==> src/rtl/i2c_config_sequencer_if.sv <==
// Bundles the table port, the I2C write-controller handshake and the status outputs
// of the configuration sequencer. The sequencer is the master side.
interface i2c_config_sequencer_if;
    logic        reinit;
    logic [7:0]  lut_index;
    logic [23:0] lut_data;
    logic [23:0] i2c_data;
    logic        i2c_go;
    logic        i2c_end;
    logic        i2c_ack;
    logic        busy;
    logic        config_done;
    logic        config_fail;
    logic [7:0]  err_count;

    modport master (
        input  reinit, lut_data, i2c_end, i2c_ack,
        output lut_index, i2c_data, i2c_go, busy, config_done, config_fail, err_count
    );

    modport slave (
        output reinit, lut_data, i2c_end, i2c_ack,
        input  lut_index, i2c_data, i2c_go, busy, config_done, config_fail, err_count
    );
endinterface

==> src/rtl/i2c_config_sequencer.sv <==
// Walks a {slave, register, data} table after power-up or re-init and issues one I2C write
// per entry, with NACK/timeout retry and done/fail status.
module i2c_config_sequencer #(
    parameter int unsigned LUT_SIZE   = 32,
    parameter int unsigned PWR_DELAY  = 50000,
    parameter int unsigned GAP_CYCLES = 16,
    parameter int unsigned MAX_RETRY  = 3,
    parameter int unsigned TIMEOUT    = 4096
) (
    input logic                    clock,
    input logic                    reset_n,
    i2c_config_sequencer_if.master bus
);

    typedef enum logic [2:0] {
        StPwrWait,
        StFetch,
        StStart,
        StWaitLow,
        StWaitEnd,
        StGap,
        StDone,
        StFail
    } state_e;

    localparam logic [7:0]  LastIndex = 8'(LUT_SIZE - 1);
    localparam logic [31:0] FetchLat  = 32'd2;

    state_e      state_q, state_d;
    logic [31:0] cnt_q, cnt_d;
    logic [31:0] tmo_q, tmo_d;
    logic [31:0] retry_q, retry_d;
    logic [7:0]  index_q, index_d;
    logic [23:0] data_q, data_d;
    logic [7:0]  err_q, err_d;
    logic        gap_fetch_q, gap_fetch_d;
    logic        reinit_q;
    logic        reinit_rise;
    logic        attempt_failed;

    assign reinit_rise = bus.reinit & ~reinit_q;

    always_ff @(posedge clock) begin
        if (!reset_n) begin
            state_q     <= StPwrWait;
            cnt_q       <= '0;
            tmo_q       <= '0;
            retry_q     <= '0;
            index_q     <= '0;
            data_q      <= '0;
            err_q       <= '0;
            gap_fetch_q <= 1'b0;
            reinit_q    <= 1'b0;
        end else begin
            state_q     <= state_d;
            cnt_q       <= cnt_d;
            tmo_q       <= tmo_d;
            retry_q     <= retry_d;
            index_q     <= index_d;
            data_q      <= data_d;
            err_q       <= err_d;
            gap_fetch_q <= gap_fetch_d;
            reinit_q    <= bus.reinit;
        end
    end

    always_comb begin
        state_d        = state_q;
        cnt_d          = cnt_q + 32'd1;
        tmo_d          = tmo_q + 32'd1;
        retry_d        = retry_q;
        index_d        = index_q;
        data_d         = data_q;
        err_d          = err_q;
        gap_fetch_d    = gap_fetch_q;
        attempt_failed = 1'b0;

        unique case (state_q)
            StPwrWait: begin
                if (cnt_q + 32'd1 >= PWR_DELAY) begin
                    state_d = StFetch;
                    index_d = '0;
                end
            end
            StFetch: begin
                // Two cycles of settle time let a registered ROM follow the index.
                if (cnt_q == FetchLat) begin
                    if (bus.lut_data[23:16] == 8'h00) begin
                        state_d = StDone;
                    end else begin
                        data_d  = bus.lut_data;
                        state_d = StStart;
                    end
                end
            end
            StStart: begin
                // tmo counts GO-high cycles, START included.
                tmo_d   = 32'd1;
                state_d = StWaitLow;
            end
            StWaitLow: begin
                if (!bus.i2c_end) begin
                    state_d = StWaitEnd;
                end else if (tmo_q + 32'd1 >= TIMEOUT) begin
                    attempt_failed = 1'b1;
                end
            end
            StWaitEnd: begin
                if (bus.i2c_end) begin
                    if (bus.i2c_ack) begin
                        retry_d = '0;
                        if (index_q == LastIndex) begin
                            state_d = StDone;
                        end else begin
                            index_d     = index_q + 8'd1;
                            gap_fetch_d = 1'b1;
                            state_d     = StGap;
                        end
                    end else begin
                        attempt_failed = 1'b1;
                    end
                end else if (tmo_q + 32'd1 >= TIMEOUT) begin
                    attempt_failed = 1'b1;
                end
            end
            StGap: begin
                if (cnt_q + 32'd1 >= GAP_CYCLES) begin
                    state_d = gap_fetch_q ? StFetch : StStart;
                end
            end
            StDone, StFail: begin
                cnt_d = cnt_q;
                tmo_d = tmo_q;
            end
        endcase

        if (attempt_failed) begin
            if (err_q != 8'hFF) begin
                err_d = err_q + 8'd1;
            end
            if (retry_q < MAX_RETRY) begin
                retry_d     = retry_q + 32'd1;
                gap_fetch_d = 1'b0;
                state_d     = StGap;
            end else begin
                state_d = StFail;
            end
        end

        if (state_d != state_q) begin
            cnt_d = '0;
        end

        if (reinit_rise) begin
            state_d = StPwrWait;
            cnt_d   = '0;
            index_d = '0;
            retry_d = '0;
            err_d   = '0;
        end
    end

    always_comb begin
        bus.i2c_go      = 1'b0;
        bus.busy        = 1'b1;
        bus.config_done = 1'b0;
        bus.config_fail = 1'b0;
        unique case (state_q)
            StStart, StWaitLow, StWaitEnd: bus.i2c_go = 1'b1;
            StDone: begin
                bus.busy        = 1'b0;
                bus.config_done = 1'b1;
            end
            StFail: begin
                bus.busy        = 1'b0;
                bus.config_fail = 1'b1;
            end
            default: ;
        endcase
    end

    assign bus.lut_index = index_q;
    assign bus.i2c_data  = data_q;
    assign bus.err_count = err_q;

endmodule
==> src/flat_wrapper.sv <==
// flat-port wrapper written by rule: the top's interface ports become plain ports
module i2c_config_sequencer_flat 
#(
    parameter int unsigned LUT_SIZE   = 32,
    parameter int unsigned PWR_DELAY  = 50000,
    parameter int unsigned GAP_CYCLES = 16,
    parameter int unsigned MAX_RETRY  = 3,
    parameter int unsigned TIMEOUT    = 4096
)
  (clock, reset_n, bus_reinit, bus_lut_data, bus_i2c_end, bus_i2c_ack, bus_lut_index, bus_i2c_data, bus_i2c_go, bus_busy, bus_config_done, bus_config_fail, bus_err_count);
  i2c_config_sequencer_if bus_i ();
  input logic clock;
  input logic reset_n;
  input wire logic [$bits(bus_i.reinit)-1:0] bus_reinit;
  input wire logic [$bits(bus_i.lut_data)-1:0] bus_lut_data;
  input wire logic [$bits(bus_i.i2c_end)-1:0] bus_i2c_end;
  input wire logic [$bits(bus_i.i2c_ack)-1:0] bus_i2c_ack;
  output wire logic [$bits(bus_i.lut_index)-1:0] bus_lut_index;
  output wire logic [$bits(bus_i.i2c_data)-1:0] bus_i2c_data;
  output wire logic [$bits(bus_i.i2c_go)-1:0] bus_i2c_go;
  output wire logic [$bits(bus_i.busy)-1:0] bus_busy;
  output wire logic [$bits(bus_i.config_done)-1:0] bus_config_done;
  output wire logic [$bits(bus_i.config_fail)-1:0] bus_config_fail;
  output wire logic [$bits(bus_i.err_count)-1:0] bus_err_count;
  assign bus_i.reinit = bus_reinit;
  assign bus_i.lut_data = bus_lut_data;
  assign bus_i.i2c_end = bus_i2c_end;
  assign bus_i.i2c_ack = bus_i2c_ack;
  assign bus_lut_index = bus_i.lut_index;
  assign bus_i2c_data = bus_i.i2c_data;
  assign bus_i2c_go = bus_i.i2c_go;
  assign bus_busy = bus_i.busy;
  assign bus_config_done = bus_i.config_done;
  assign bus_config_fail = bus_i.config_fail;
  assign bus_err_count = bus_i.err_count;
  i2c_config_sequencer #(.LUT_SIZE(LUT_SIZE), .PWR_DELAY(PWR_DELAY), .GAP_CYCLES(GAP_CYCLES), .MAX_RETRY(MAX_RETRY), .TIMEOUT(TIMEOUT)) u_core (.clock(clock), .reset_n(reset_n), .bus(bus_i));
endmodule
==> config.mk <==
export PLATFORM = asap7
export DESIGN_NAME = i2c_config_sequencer_flat
export DESIGN_NICKNAME = d
export VERILOG_FILES = /design/src/rtl/i2c_config_sequencer_if.sv /design/src/rtl/i2c_config_sequencer.sv /design/src/flat_wrapper.sv
export SDC_FILE = /design/constraint.sdc
export NUM_CORES = 1
export LEC_CHECK = 0
export ABC_AREA = 1
export BUFFER_PORTS_ARGS = -buffer_cell BUFx4_ASAP7_75t_R
export CAP_MARGIN = 20
export CORE_ASPECT_RATIO = 0.75
export CORE_UTILIZATION = 60
export CORNER = BC
export CTS_CLUSTER_SIZE = 40
export DETAILED_ROUTE_END_ITERATION = 10
export PLACE_DENSITY_LB_ADDON = 0.2
export SLEW_MARGIN = 20
export SYNTH_ARGS = -nofsm -noshare
export SYNTH_HDL_FRONTEND = slang
export SYNTH_SLANG_ARGS = --single-unit
==> constraint.sdc <==
# times in ps, capacitances in fF
create_clock -name clock -period 400 [get_ports clock]
set_input_delay 60 -clock clock [delete_from_list [all_inputs] [get_ports clock]]
set_output_delay 60 -clock clock [all_outputs]
set_load 2 [all_outputs]
==> impl_results.md, run 1 <==
* Status: finished, final reports clean
* Clock tree skew after final layout at 4.23 ps
* Later-pin clock latency in the skew report at 64 ps
* Number of fill cells at 1071
* Total number of H-tree levels at 4
* Number of setup violations in the final report at 0
* Pre-CTS WS at 31.5 ps
* Sum of buffers and inverters on the critical path at 2
* Clock network fraction of total power at 51.6%
* Sum of routed wire length over all layers at 2280 µm
* Worst EP arrival at 431 ps
* Most common cell after layout, fill and taps aside: NOR2x1_ASAP7_75t_R
* Root Driver: BUFx4_ASAP7_75t_R
* Cts bufs inserted at 17
* Slew HR at 64.3%
* Actual transition at the worst max-transition pin at 114 ps
* DRT antenna net count at 0
* Area of the mapped netlist at 129 µm²
* Total global routing overflow at 0
* Combinational group share of total power at 3.5%
* Leading cell types in the layout, fill and taps excluded: NOR2x1_ASAP7_75t_R, NAND2x1_ASAP7_75t_R, DFFHQNx1_ASAP7_75t_R
* Switching portion of total power at 24.8%
* Wire length of the first global-routing pass at 3760 µm
* Largest stage delay on the critical path at 50 ps
* Port bufs at 72
* Highest ir drop seen on vdd at 4.57 mV
* GRT Total Usage at 10.4%
* Final critical-path share of the clock period at 93.6%
* Achievable Freq at 2670 MHz
* Post-Syn Instances at 1038
* Deepest clock path buffer count at 2
* Total of max-cap violations at 0
* Setup repair after global routing missed its margin: false
* Count of distinct cell types in the synthesized netlist at 37
* Fraction of the core area covered by cells at the end of the flow at 68.7%
* Total die area at 279 µm²
* Worst-path clk slew at 14 ps
* Maximum number of pins on one net before global-route repair at 48
* Routed wirelength normalized by instance count at 1.90 µm
* Ports at 73
* Placed wire-length estimate at 1720 µm
* Internal Power at 0.898 mW
* Shortest period the worst path allows at 375 ps
* Net count after synthesis at 1067
* Vias at 8350
* Total core area at 210 µm²
* Post-CTS Setup Repair Bufs at 0
* Ys Warns at 1
* Max-slew violation count at 0
* Static leakage power at 90.0 nW
* Initial detailed-routing violation count at 139
* Number of iterations in the first detailed-routing pass at 4
* Sequential cell area fraction in the yosys report at 31.8%
* Worst-path maximum fanout at 20
* Effective utilization at floorplan at 61.7%
* Seq pwr share at 44.8%
* Fraction of layout cells with a size suffix above 1 at 27.7%
* Net total in the final layout at 1127
* Via count of the first global-routing pass at 7739
* Total Neg Setup Slack at 0 ps
* Number of antenna cells inserted at 0
* Kind of cell adding the most delay to the critical path: simple AND/OR/NAND/NOR gates
* Overall die width at 19.0 µm
* Required time at the worst-slack endpoint at 457 ps
* TritonCTS clock tree: built
* Area growth from synthesis to final layout at 11.4%
* Standard cell with the maximum stage delay on the critical path: DFFHQNx1_ASAP7_75t_R
* Flip-flop and latch count after synthesis at 141
* Worst-path cell chain: NOR2x2 > NAND2x1 > NOR2x2 > NAND2x2 > INVx3 > NAND2x2 > XOR2x2 > NOR2x1 > NAND2x1 > NOR2x1 > AOI21x1 > NOR2x1 > NAND2x1 > OAI21x1 > OAI21x1 > BUFx6f > NOR3x2
* Crit path setup slack, layout at 25.5 ps
* Count of clock tree sinks at 141
* Placement Rows at 46
* GPL Wtd Cong at 0.584
* Class of the tightest hold or removal check: primary input to flop
* Routed via count divided by cell count at 6.94
* Final count of hold timing violations at 0
* Power per unit of standard cell area at 8280 nW/µm²
* Avg Synthesized Cell Area at 0.125 µm²
* Chip height at 14.7 µm
* Path type of the worst setup path: flop to flop
* DRC violations left at 0
* Share of flip-flops with an asynchronous set or reset after synthesis at 0%
* Flip-flop cell with the highest count after synthesis: DFFHQNx1_ASAP7_75t_R
* Number of cells upsized or downsized after cts at 0
* Switching component of the power at 0.296 mW
* Worst Setup Start Kind: flop
* Hold buffers post-CTS at 0
* Nature of the critical path endpoint: flop
[worst reg2reg max path: stages (launching register included)]
cell and delay (ps):
DFFHQNx1_ASAP7_75t_R 50, NOR2x2_ASAP7_75t_R 19, NAND2x1_ASAP7_75t_R 18, NOR2x2_ASAP7_75t_R 22, NAND2x2_ASAP7_75t_R 24, INVx3_ASAP7_75t_R 12
NAND2x2_ASAP7_75t_R 14, XOR2x2_ASAP7_75t_R 29, NOR2x1_ASAP7_75t_R 11, NAND2x1_ASAP7_75t_R 10, NOR2x1_ASAP7_75t_R 9, AOI21x1_ASAP7_75t_R 14
NOR2x1_ASAP7_75t_R 16, NAND2x1_ASAP7_75t_R 13, OAI21x1_ASAP7_75t_R 12, OAI21x1_ASAP7_75t_R 15, BUFx6f_ASAP7_75t_R 32, NOR3x2_ASAP7_75t_R 48
[power groups by stage]
stage | Combinational (mW) | Sequential, mW | Clock (mW)
after floorplan | 0.0331 | 0.553 | 0
after global placement | 0.0421 | 0.553 | 0
after detailed placement | 0.0421 | 0.553 | 0
after CTS | 0.0424 | 0.536 | 0.621
after global routing | 0.0439 | 0.535 | 0.640
final | 0.0421 | 0.535 | 0.616
[routing by layer]
| layer | routed length (µm) | part of all wire, % | track usage, % | vias to the layer above |
|---|---|---|---|---|
| M5 | 62 | 2.7 | 2.82 | 0 |
| M3 | 984 | 43 | 18.3 | 357 |
| M1 | - | - | - | 3409 |
| M7 | 0 | 0 | 0 | - |
| M6 | 0 | 0 | 0 | 0 |
| M2 | 1060 | 46 | 27.0 | 4511 |
| M4 | 177 | 7.8 | 2.74 | 73 |
[layout make-up]
class / instances / area [µm²] / area share, %
Tap cell: 92 / 2.68 / 1.86
Sequential cell: 141 / 41.1 / 28.5
Inverter: 135 / 5.98 / 4.14
Timing Repair Buffer: 82 / 8.46 / 5.86
Clock buffer: 20 / 4.48 / 3.10
Clock inverter: 12 / 3.25 / 2.25
Multi-Input combinational cell: 721 / 78.3 / 54.3
[flip-flops by register name, summed over array words and instances, names as in the netlist]
name and flops:
u_core.bus.err_count 8, u_core.bus.i2c_data 24, u_core.bus.lut_index 8, u_core.cnt_q 32, u_core.gap_fetch_q 1, u_core.reinit_q 1, u_core.retry_q 32, u_core.state_q 3
u_core.tmo_q 32
[synth_stat cells (19+ instances only)]
cell type	instances	area (µm²)
BUFx2_ASAP7_75t_R	27	1.97
AND4x1_ASAP7_75t_R	20	2.04
NAND2x1_ASAP7_75t_R	159	13.9
AND3x1_ASAP7_75t_R	28	2.45
NOR2x1_ASAP7_75t_R	172	15.0
OAI21x1_ASAP7_75t_R	37	4.32
XOR2x2_ASAP7_75t_R	21	3.37
NOR3x2_ASAP7_75t_R	31	9.04
AOI21x1_ASAP7_75t_R	19	2.22
AO21x1_ASAP7_75t_R	43	3.76
DFFHQNx1_ASAP7_75t_R	141	41.1
OA211x2_ASAP7_75t_R	25	2.92
AND2x2_ASAP7_75t_R	61	5.34
INVx1_ASAP7_75t_R	132	5.77
[through the flow]
stage          hold WS [ps]  cell area, µm²  std cells  power (mW)
3_5_place_dp           35.7             136       1171       0.595
3_3_place_gp           35.1             136       1171       0.595
5_1_grt                10.8             144       1203        1.22
4_1_cts                12.8             144       1203        1.20
2_1_floorplan          34.3             129       1038       0.586
6_report               15.4             144       1203        1.19
[path summary, 6_finish.rpt]
check	startpoint	endpoint	slack, ps	cells past startpoint
max	u_core.tmo_q[0]	u_core.cnt_q[26]	25	17
min	bus_reinit	u_core.reinit_q	15	2
max reg2reg	u_core.tmo_q[0]	u_core.cnt_q[26]	25	17
min reg2reg	u_core.retry_q[1]	u_core.retry_q[1]	36	1
[logic make-up after synthesis]
kind of cell              count (synthesis)  synth area share (%)
and+or+nand+nor                         529                  43.1
buffers and inverters                   176                  7.76
AOI/OAI and AO/OA                       166                  14.1
DFF                                     141                  31.8
xor gates and xnor gates                 26                  3.22
Note: power is estimated with default switching activity, not from simulation.
==> run 2, diff against run 1 <==
- CORE_ASPECT_RATIO: 0.75 -> 2
==> impl_results.md, run 2 (synthesis results as in run 1) <==
* Reg area at 41.1 µm² (unchanged)
* Design Area, Final at 145 µm² (was 144 µm²)
* GRT Total Usage at 11.0% (was 10.4%)
* Seq pwr share at 43.7% (was 44.8%)
* Shortest period the worst path allows at 373 ps (was 375 ps)
* Internal Power at 0.964 mW (was 0.898 mW)
* Path type of the worst setup path: flop to flop (unchanged)
* Final count of hold timing violations at 0 (unchanged)
* Net total in the final layout at 1131 (was 1127)
* Worst-path clk slew at 13 ps (was 14 ps)
* Deepest clock path buffer count at 2 (unchanged)
* Total global routing overflow at 0 (unchanged)
* Nature of the critical path endpoint: flop (unchanged)
* Static leakage power at 90.8 nW (was 90.0 nW)
* Chip height at 22.8 µm (was 14.7 µm)
* Slew HR at 65.7% (was 64.3%)
* Area taken by multi-input logic gates at 78.3 µm² (unchanged)
* Reg-to-reg endpoint: u_core.cnt_q[26] (unchanged)
* GPL Wtd Cong at 0.575 (was 0.584)
* Switching portion of total power at 21.4% (was 24.8%)
* Status: finished, final reports clean (unchanged)
* Worst-path maximum fanout at 19 (was 20)
* Overall die width at 12.4 µm (was 19.0 µm)
* Clock network fraction of total power at 52.8% (was 51.6%)
* Placed instance area at 139 µm² (was 136 µm²)
* Sum of routed wire length over all layers at 2440 µm (was 2280 µm)
* Number of antenna cells inserted at 0 (unchanged)
* Routed via count divided by cell count at 6.49 (was 6.94)
* Actual transition at the worst max-transition pin at 110 ps (was 114 ps)
* Total core area at 212 µm² (was 210 µm²)
* Power per unit of standard cell area at 8450 nW/µm² (was 8280 nW/µm²)
* Hold_sp: bus_reinit (unchanged)
* Fraction of layout cells with a size suffix above 1 at 28.0% (was 27.7%)
* Placed wire-length estimate at 1940 µm (was 1720 µm)
* Number of setup violations in the final report at 0 (unchanged)
* Setup repair after global routing missed its margin: false (unchanged)
* Worst Setup Start Kind: flop (unchanged)
* Setup slack on the worst flop-to-flop path at 27 ps (was 25 ps)
* Area growth from synthesis to final layout at 12.1% (was 11.4%)
* Effective utilization at floorplan at 61.2% (was 61.7%)
* Launch instance of the worst register-to-register path: u_core.tmo_q[0] (unchanged)
* Routed wirelength normalized by instance count at 1.92 µm (was 1.90 µm)
* Count of clock tree sinks at 141 (unchanged)
* Root Driver: BUFx4_ASAP7_75t_R (unchanged)
* Cells on Worst Hold Path at 2 (unchanged)
* Total of max-cap violations at 0 (unchanged)
* Number of iterations in the first detailed-routing pass at 4 (unchanged)
* Achievable Freq at 2680 MHz (was 2670 MHz)
* Hold buffers post-CTS at 0 (unchanged)
* Max-slew violation count at 0 (unchanged)
* Cts bufs inserted at 17 (unchanged)
* Most common cell after layout, fill and taps aside: NOR2x1_ASAP7_75t_R (unchanged)
* Port bufs at 72 (unchanged)
* WHS Endpoint: u_core.reinit_q (unchanged)
* Wire length of the first global-routing pass at 3880 µm (was 3760 µm)
* Total Neg Setup Slack at 0 ps (unchanged)
* TritonCTS clock tree: built (unchanged)
* Required time at the worst-slack endpoint at 458 ps (was 457 ps)
* Initial detailed-routing violation count at 134 (was 139)
* Highest ir drop seen on vdd at 4.07 mV (was 4.57 mV)
* DRT antenna net count at 0 (unchanged)
* Switching component of the power at 0.262 mW (was 0.296 mW)
* Total number of H-tree levels at 4 (unchanged)
* Maximum number of pins on one net before global-route repair at 48 (unchanged)
* Largest registers in the final layout: u_core.cnt_q x32, u_core.retry_q x32, u_core.tmo_q x32 (unchanged)
* Placement Rows at 76 (was 46)
* Number of fill cells at 1100 (was 1071)
* Later-pin clock latency in the skew report at 64 ps (about the same)
* Combinational group share of total power at 3.5% (about the same)
* Ports at 73 (unchanged)
* Final critical-path share of the clock period at 93.3% (was 93.6%)
* Via count of the first global-routing pass at 8092 (was 7739)
* Clock tree skew after final layout at 4.80 ps (was 4.23 ps)
* Vias at 8223 (was 8350)
* DRC violations left at 0 (unchanged)
* Total die area at 282 µm² (was 279 µm²)
* Leading cell types in the layout, fill and taps excluded: NOR2x1_ASAP7_75t_R, NAND2x1_ASAP7_75t_R, DFFHQNx1_ASAP7_75t_R (unchanged)
* Worst EP arrival at 431 ps (about the same)
* Post-CTS Setup Repair Bufs at 0 (unchanged)
* Number of cells traversed by the worst register-to-register path at 18 (was 17)
* Class of the tightest hold or removal check: primary input to flop (unchanged)
* Crit path launch: u_core.tmo_q[0] (unchanged)
* Number of cells upsized or downsized after cts at 0 (unchanged)
-- run 2: how the worst max path moves through the flow --
stage	endpoint	slack [ps]
2_1_floorplan	u_core.cnt_q[10]	61
3_3_place_gp	u_core.cnt_q[26]	32
3_5_place_dp	u_core.cnt_q[27]	29
4_1_cts	u_core.cnt_q[26]	30
5_1_grt	u_core.cnt_q[26]	17
6_report	u_core.cnt_q[26]	27
-- run 2: critical path, stage by stage, from the launching register on --
cell and delay (ps):
DFFHQNx1_ASAP7_75t_R 50, NOR2x2_ASAP7_75t_R 18, NAND2x1_ASAP7_75t_R 17, NOR2x2_ASAP7_75t_R 21, NAND2x1_ASAP7_75t_R 26, INVx2_ASAP7_75t_R 14
NAND2x1_ASAP7_75t_R 14, NAND2x1_ASAP7_75t_R 9, NAND2x1_ASAP7_75t_R 12, NOR2x1_ASAP7_75t_R 15, NAND2x1_ASAP7_75t_R 11, NOR2x1_ASAP7_75t_R 9
AOI21x1_ASAP7_75t_R 16, NOR2x1_ASAP7_75t_R 16, NAND2x1_ASAP7_75t_R 13, OAI21x1_ASAP7_75t_R 11, OAI21x1_ASAP7_75t_R 16, BUFx6f_ASAP7_75t_R 38
NOR3x2_ASAP7_75t_R 19
-- run 2: per-layer routing --
layer	routed length [µm]	global-route usage [%]	vias up	share of wire, %
M7	0	0	-	0
M5	55	2.88	0	2.3
M6	0	0	0	0
M3	1450	27.0	291	60
M4	165	3.95	29	6.8
M2	762	18.6	4484	31
M1	-	-	3419	-
-- run 2: metrics by stage --
stage / cells / power, mW / setup WS, ps / util (%) / hold WS [ps]
2_1_floorplan: 1038 / 0.586 / 60.5 / - / 34.3
3_3_place_gp: 1235 / 0.596 / 31.9 / 65.5 / 35.9
3_5_place_dp: 1235 / 0.596 / 28.9 / 65.5 / 35.9
4_1_cts: 1267 / 1.23 / 30.4 / 68.6 / 11.2
5_1_grt: 1267 / 1.25 / 17.0 / 68.6 / 11.5
6_report: 1267 / 1.23 / 26.9 / 68.6 / 15.8
-- run 2: layout make-up --
type,count,area share [%]
timing repair buffer,86,6.07
clock inverter,7,0.593
tap,152,3.05
sequential,141,28.3
multi-input combinational,721,53.9
inverter,135,4.12
clock buffer,25,3.90
-- run 2: power by group through the flow --
| stage | Combinational (mW) | Clock [mW] | Sequential (mW) |
|---|---|---|---|
| finish | 0.0430 | 0.647 | 0.536 |
| global route | 0.0447 | 0.671 | 0.536 |
| CTS | 0.0431 | 0.653 | 0.536 |
| detailed placement | 0.0431 | 0 | 0.553 |
| global placement | 0.0429 | 0 | 0.553 |
| floorplan | 0.0331 | 0 | 0.553 |
==> run 3, diff against run 2 <==
- CAP_MARGIN: 20 -> 0
- RECOVER_POWER: not set -> 50
==> impl_results.md, run 3 (synthesis results as in run 1) <==
* Status: finished, final reports clean (unchanged)
* Overall die width at 12.4 µm (unchanged)
* Wire length of the first global-routing pass at 3880 µm (unchanged)
* Leading cell types in the layout, fill and taps excluded: NOR2x1_ASAP7_75t_R, NAND2x1_ASAP7_75t_R, DFFHQNx1_ASAP7_75t_R (unchanged)
* Largest registers in the final layout: u_core.cnt_q x32, u_core.retry_q x32, u_core.tmo_q x32 (unchanged)
* Worst-path clk slew at 13 ps (about the same)
* Worst-path cell chain: NOR2x2 > NAND2x1 > NOR2x2 > NAND2x1 > INVx1 > NAND2x1 > NAND2x1 > NAND2x1 > NOR2x1 > NAND2x1 > NOR2x1 > AOI21x1 > NOR2x1 > NAND2x1 > OAI21x1 > OAI21x1 > BUFx6f > NOR3x2 (was NOR2x2 > NAND2x1 > NOR2x2 > NAND2x1 > INVx2 > NAND2x1 > NAND2x1 > NAND2x1 > NOR2x1 > NAND2x1 > NOR2x1 > AOI21x1 > NOR2x1 > NAND2x1 > OAI21x1 > OAI21x1 > BUFx6f > NOR3x2)
* Area growth from synthesis to final layout at 12.0% (was 12.1%)
* Placed wire-length estimate at 1940 µm (unchanged)
* Number of antenna cells inserted at 0 (unchanged)
* Worst EP arrival at 436 ps (was 431 ps)
* Cells on Worst Hold Path at 2 (unchanged)
* Global-route layer with the greatest usage: M3 (unchanged)
* Number of cells upsized or downsized after cts at 0 (unchanged)
* Reg-to-reg endpoint: u_core.cnt_q[26] (unchanged)
* Path type of the worst setup path: flop to flop (unchanged)
* Total die area at 282 µm² (unchanged)
* Net total in the final layout at 1131 (unchanged)
* Number of setup violations in the final report at 0 (unchanged)
* Most frequent CP cell: NAND2x1_ASAP7_75t_R (unchanged)
* Final count of hold timing violations at 0 (unchanged)
* Number of iterations in the first detailed-routing pass at 4 (unchanged)
* Maximum number of pins on one net before global-route repair at 48 (unchanged)
* Port bufs at 72 (unchanged)
* Slew HR at 56.5% (was 65.7%)
* M4 Wirelength at 163 µm (was 165 µm)
* Clock tree skew after final layout at 4.79 ps (was 4.80 ps)
* Total Neg Setup Slack at 0 ps (unchanged)
* WHS Endpoint: u_core.reinit_q (unchanged)
* M3 routed WL at 1450 µm (about the same)
* Hold_sp: bus_reinit (unchanged)
* Standard cell with the maximum stage delay on the critical path: DFFHQNx1_ASAP7_75t_R (unchanged)
* Setup repair after global routing missed its margin: false (unchanged)
* Overall power at 1.23 mW (about the same)
* DRC violations left at 0 (unchanged)
* Total number of H-tree levels at 4 (unchanged)
* Power per unit of standard cell area at 8460 nW/µm² (was 8450 nW/µm²)
* Largest stage delay on the critical path at 50 ps (about the same)
* GRT Total Usage at 11.0% (unchanged)
* Max-slew violation count at 0 (unchanged)
* Highest ir drop seen on vdd at 4.07 mV (about the same)
* Required time at the worst-slack endpoint at 458 ps (about the same)
* Nature of the critical path endpoint: flop (unchanged)
* Fraction of layout cells with a size suffix above 1 at 27.8% (was 28.0%)
* Number of cells traversed by the worst register-to-register path at 18 (unchanged)
* M4 routing resource usage after global routing at 3.95% (unchanged)
* Class of the tightest hold or removal check: primary input to flop (unchanged)
* Cts bufs inserted at 17 (unchanged)
* TritonCTS clock tree: built (unchanged)
* Shortest period the worst path allows at 378 ps (was 373 ps)
* Later-pin clock latency in the skew report at 65 ps (was 64 ps)
* Actual transition at the worst max-transition pin at 139 ps (was 110 ps)
* Total global routing overflow at 0 (unchanged)
* Ports at 73 (unchanged)
* Effective utilization at floorplan at 61.2% (unchanged)
* Design Area, Final at 145 µm² (about the same)
* Routed via count divided by cell count at 6.49 (about the same)
* Number of fill cells at 1107 (was 1100)
* Worst-path maximum fanout at 19 (unchanged)
* Total core area at 212 µm² (unchanged)
* Root Driver: BUFx4_ASAP7_75t_R (unchanged)
* DRT antenna net count at 0 (unchanged)
* Vias at 8220 (was 8223)
* Crit path setup slack, layout at 21.7 ps (was 26.9 ps)
* Count of clock tree sinks at 141 (unchanged)
* Placement Rows at 76 (unchanged)
* Routed wirelength normalized by instance count at 1.92 µm (about the same)
* Achievable Freq at 2640 MHz (was 2680 MHz)
* Final critical-path share of the clock period at 94.6% (was 93.3%)
* M3 layer usage reported by global route at 27.0% (unchanged)
* Static leakage power at 90.4 nW (was 90.8 nW)
* Worst Setup Start Kind: flop (unchanged)
* Via count of the first global-routing pass at 8092 (unchanged)
* Wire length the detailed router placed on M2 at 760 µm (was 762 µm)
* Total of max-cap violations at 0 (unchanged)
* Chip height at 22.8 µm (unchanged)
* Pre-CTS WS at 28.9 ps (unchanged)
* Sum of routed wire length over all layers at 2430 µm (was 2440 µm)
* Setup slack on the worst flop-to-flop path at 22 ps (was 27 ps)
* Deepest clock path buffer count at 2 (unchanged)
* Most common cell after layout, fill and taps aside: NOR2x1_ASAP7_75t_R (unchanged)
* M2 GRT Util at 18.6% (unchanged)
* Hold slack at 15.8 ps (about the same)
* Placed instance area at 139 µm² (unchanged)
* Launch instance of the worst register-to-register path: u_core.tmo_q[0] (unchanged)
* Initial detailed-routing violation count at 147 (was 134)
* Post-CTS Setup Repair Bufs at 0 (unchanged)
* GPL Wtd Cong at 0.575 (unchanged)
* Hold buffers post-CTS at 0 (unchanged)
run 3: where the power goes:
part | leakage [nW] | total, mW | switching, mW | internal (mW)
sequential | 23.2 | 0.536 | 0.00206 | 0.534
clock | 5.98 | 0.647 | 0.234 | 0.413
combinational | 61.2 | 0.0423 | 0.0259 | 0.0164
total | 90.4 | 1.23 | 0.262 | 0.963
run 3: final cells by class:
type	instances	area [µm²]	area share, %
inverters	135	5.96	4.12
clock inverters	7	0.860	0.594
flip-flops and latches	141	41.1	28.4
multi-input cells	721	78.2	54.0
well taps	152	4.43	3.06
clock buffers	25	5.66	3.90
repair buffers	86	8.66	5.98
run 3: critical path: cells and delay by family, from the launching register on:
family / cells / cell delay (ps)
flip-flops: 1 / 50
AND/OR/NAND/NOR: 13 / 201
AO/OA/AOI/OAI: 3 / 43
buffers and inverters: 2 / 58
run 3: per-layer routing:
layer / vias up / part of all wire [%]
M1: 3419 / -
M2: 4487 / 31
M3: 287 / 60
M4: 27 / 6.7
M5: 0 / 2.2
M6: 0 / 0
M7: - / 0
run 3: worst max-delay path by stage:
stage,cells past startpoint,from,slack [ps],to
after CTS,18,u_core.tmo_q[0],30,u_core.cnt_q[26]
after detailed placement,18,u_core.tmo_q[0],29,u_core.cnt_q[27]
after floorplan,16,u_core.cnt_q[6],61,u_core.cnt_q[10]
after global routing,18,u_core.tmo_q[0],11,u_core.cnt_q[26]
final,18,u_core.tmo_q[0],22,u_core.cnt_q[26]
after global placement,18,u_core.tmo_q[0],32,u_core.cnt_q[26]
run 3: per-stage QoR:
stage	utilization, %	std cells
after CTS	68.6	1267
after detailed placement	65.5	1235
after floorplan	-	1038
final	68.5	1267
after global placement	65.5	1235
after global routing	68.5	1267
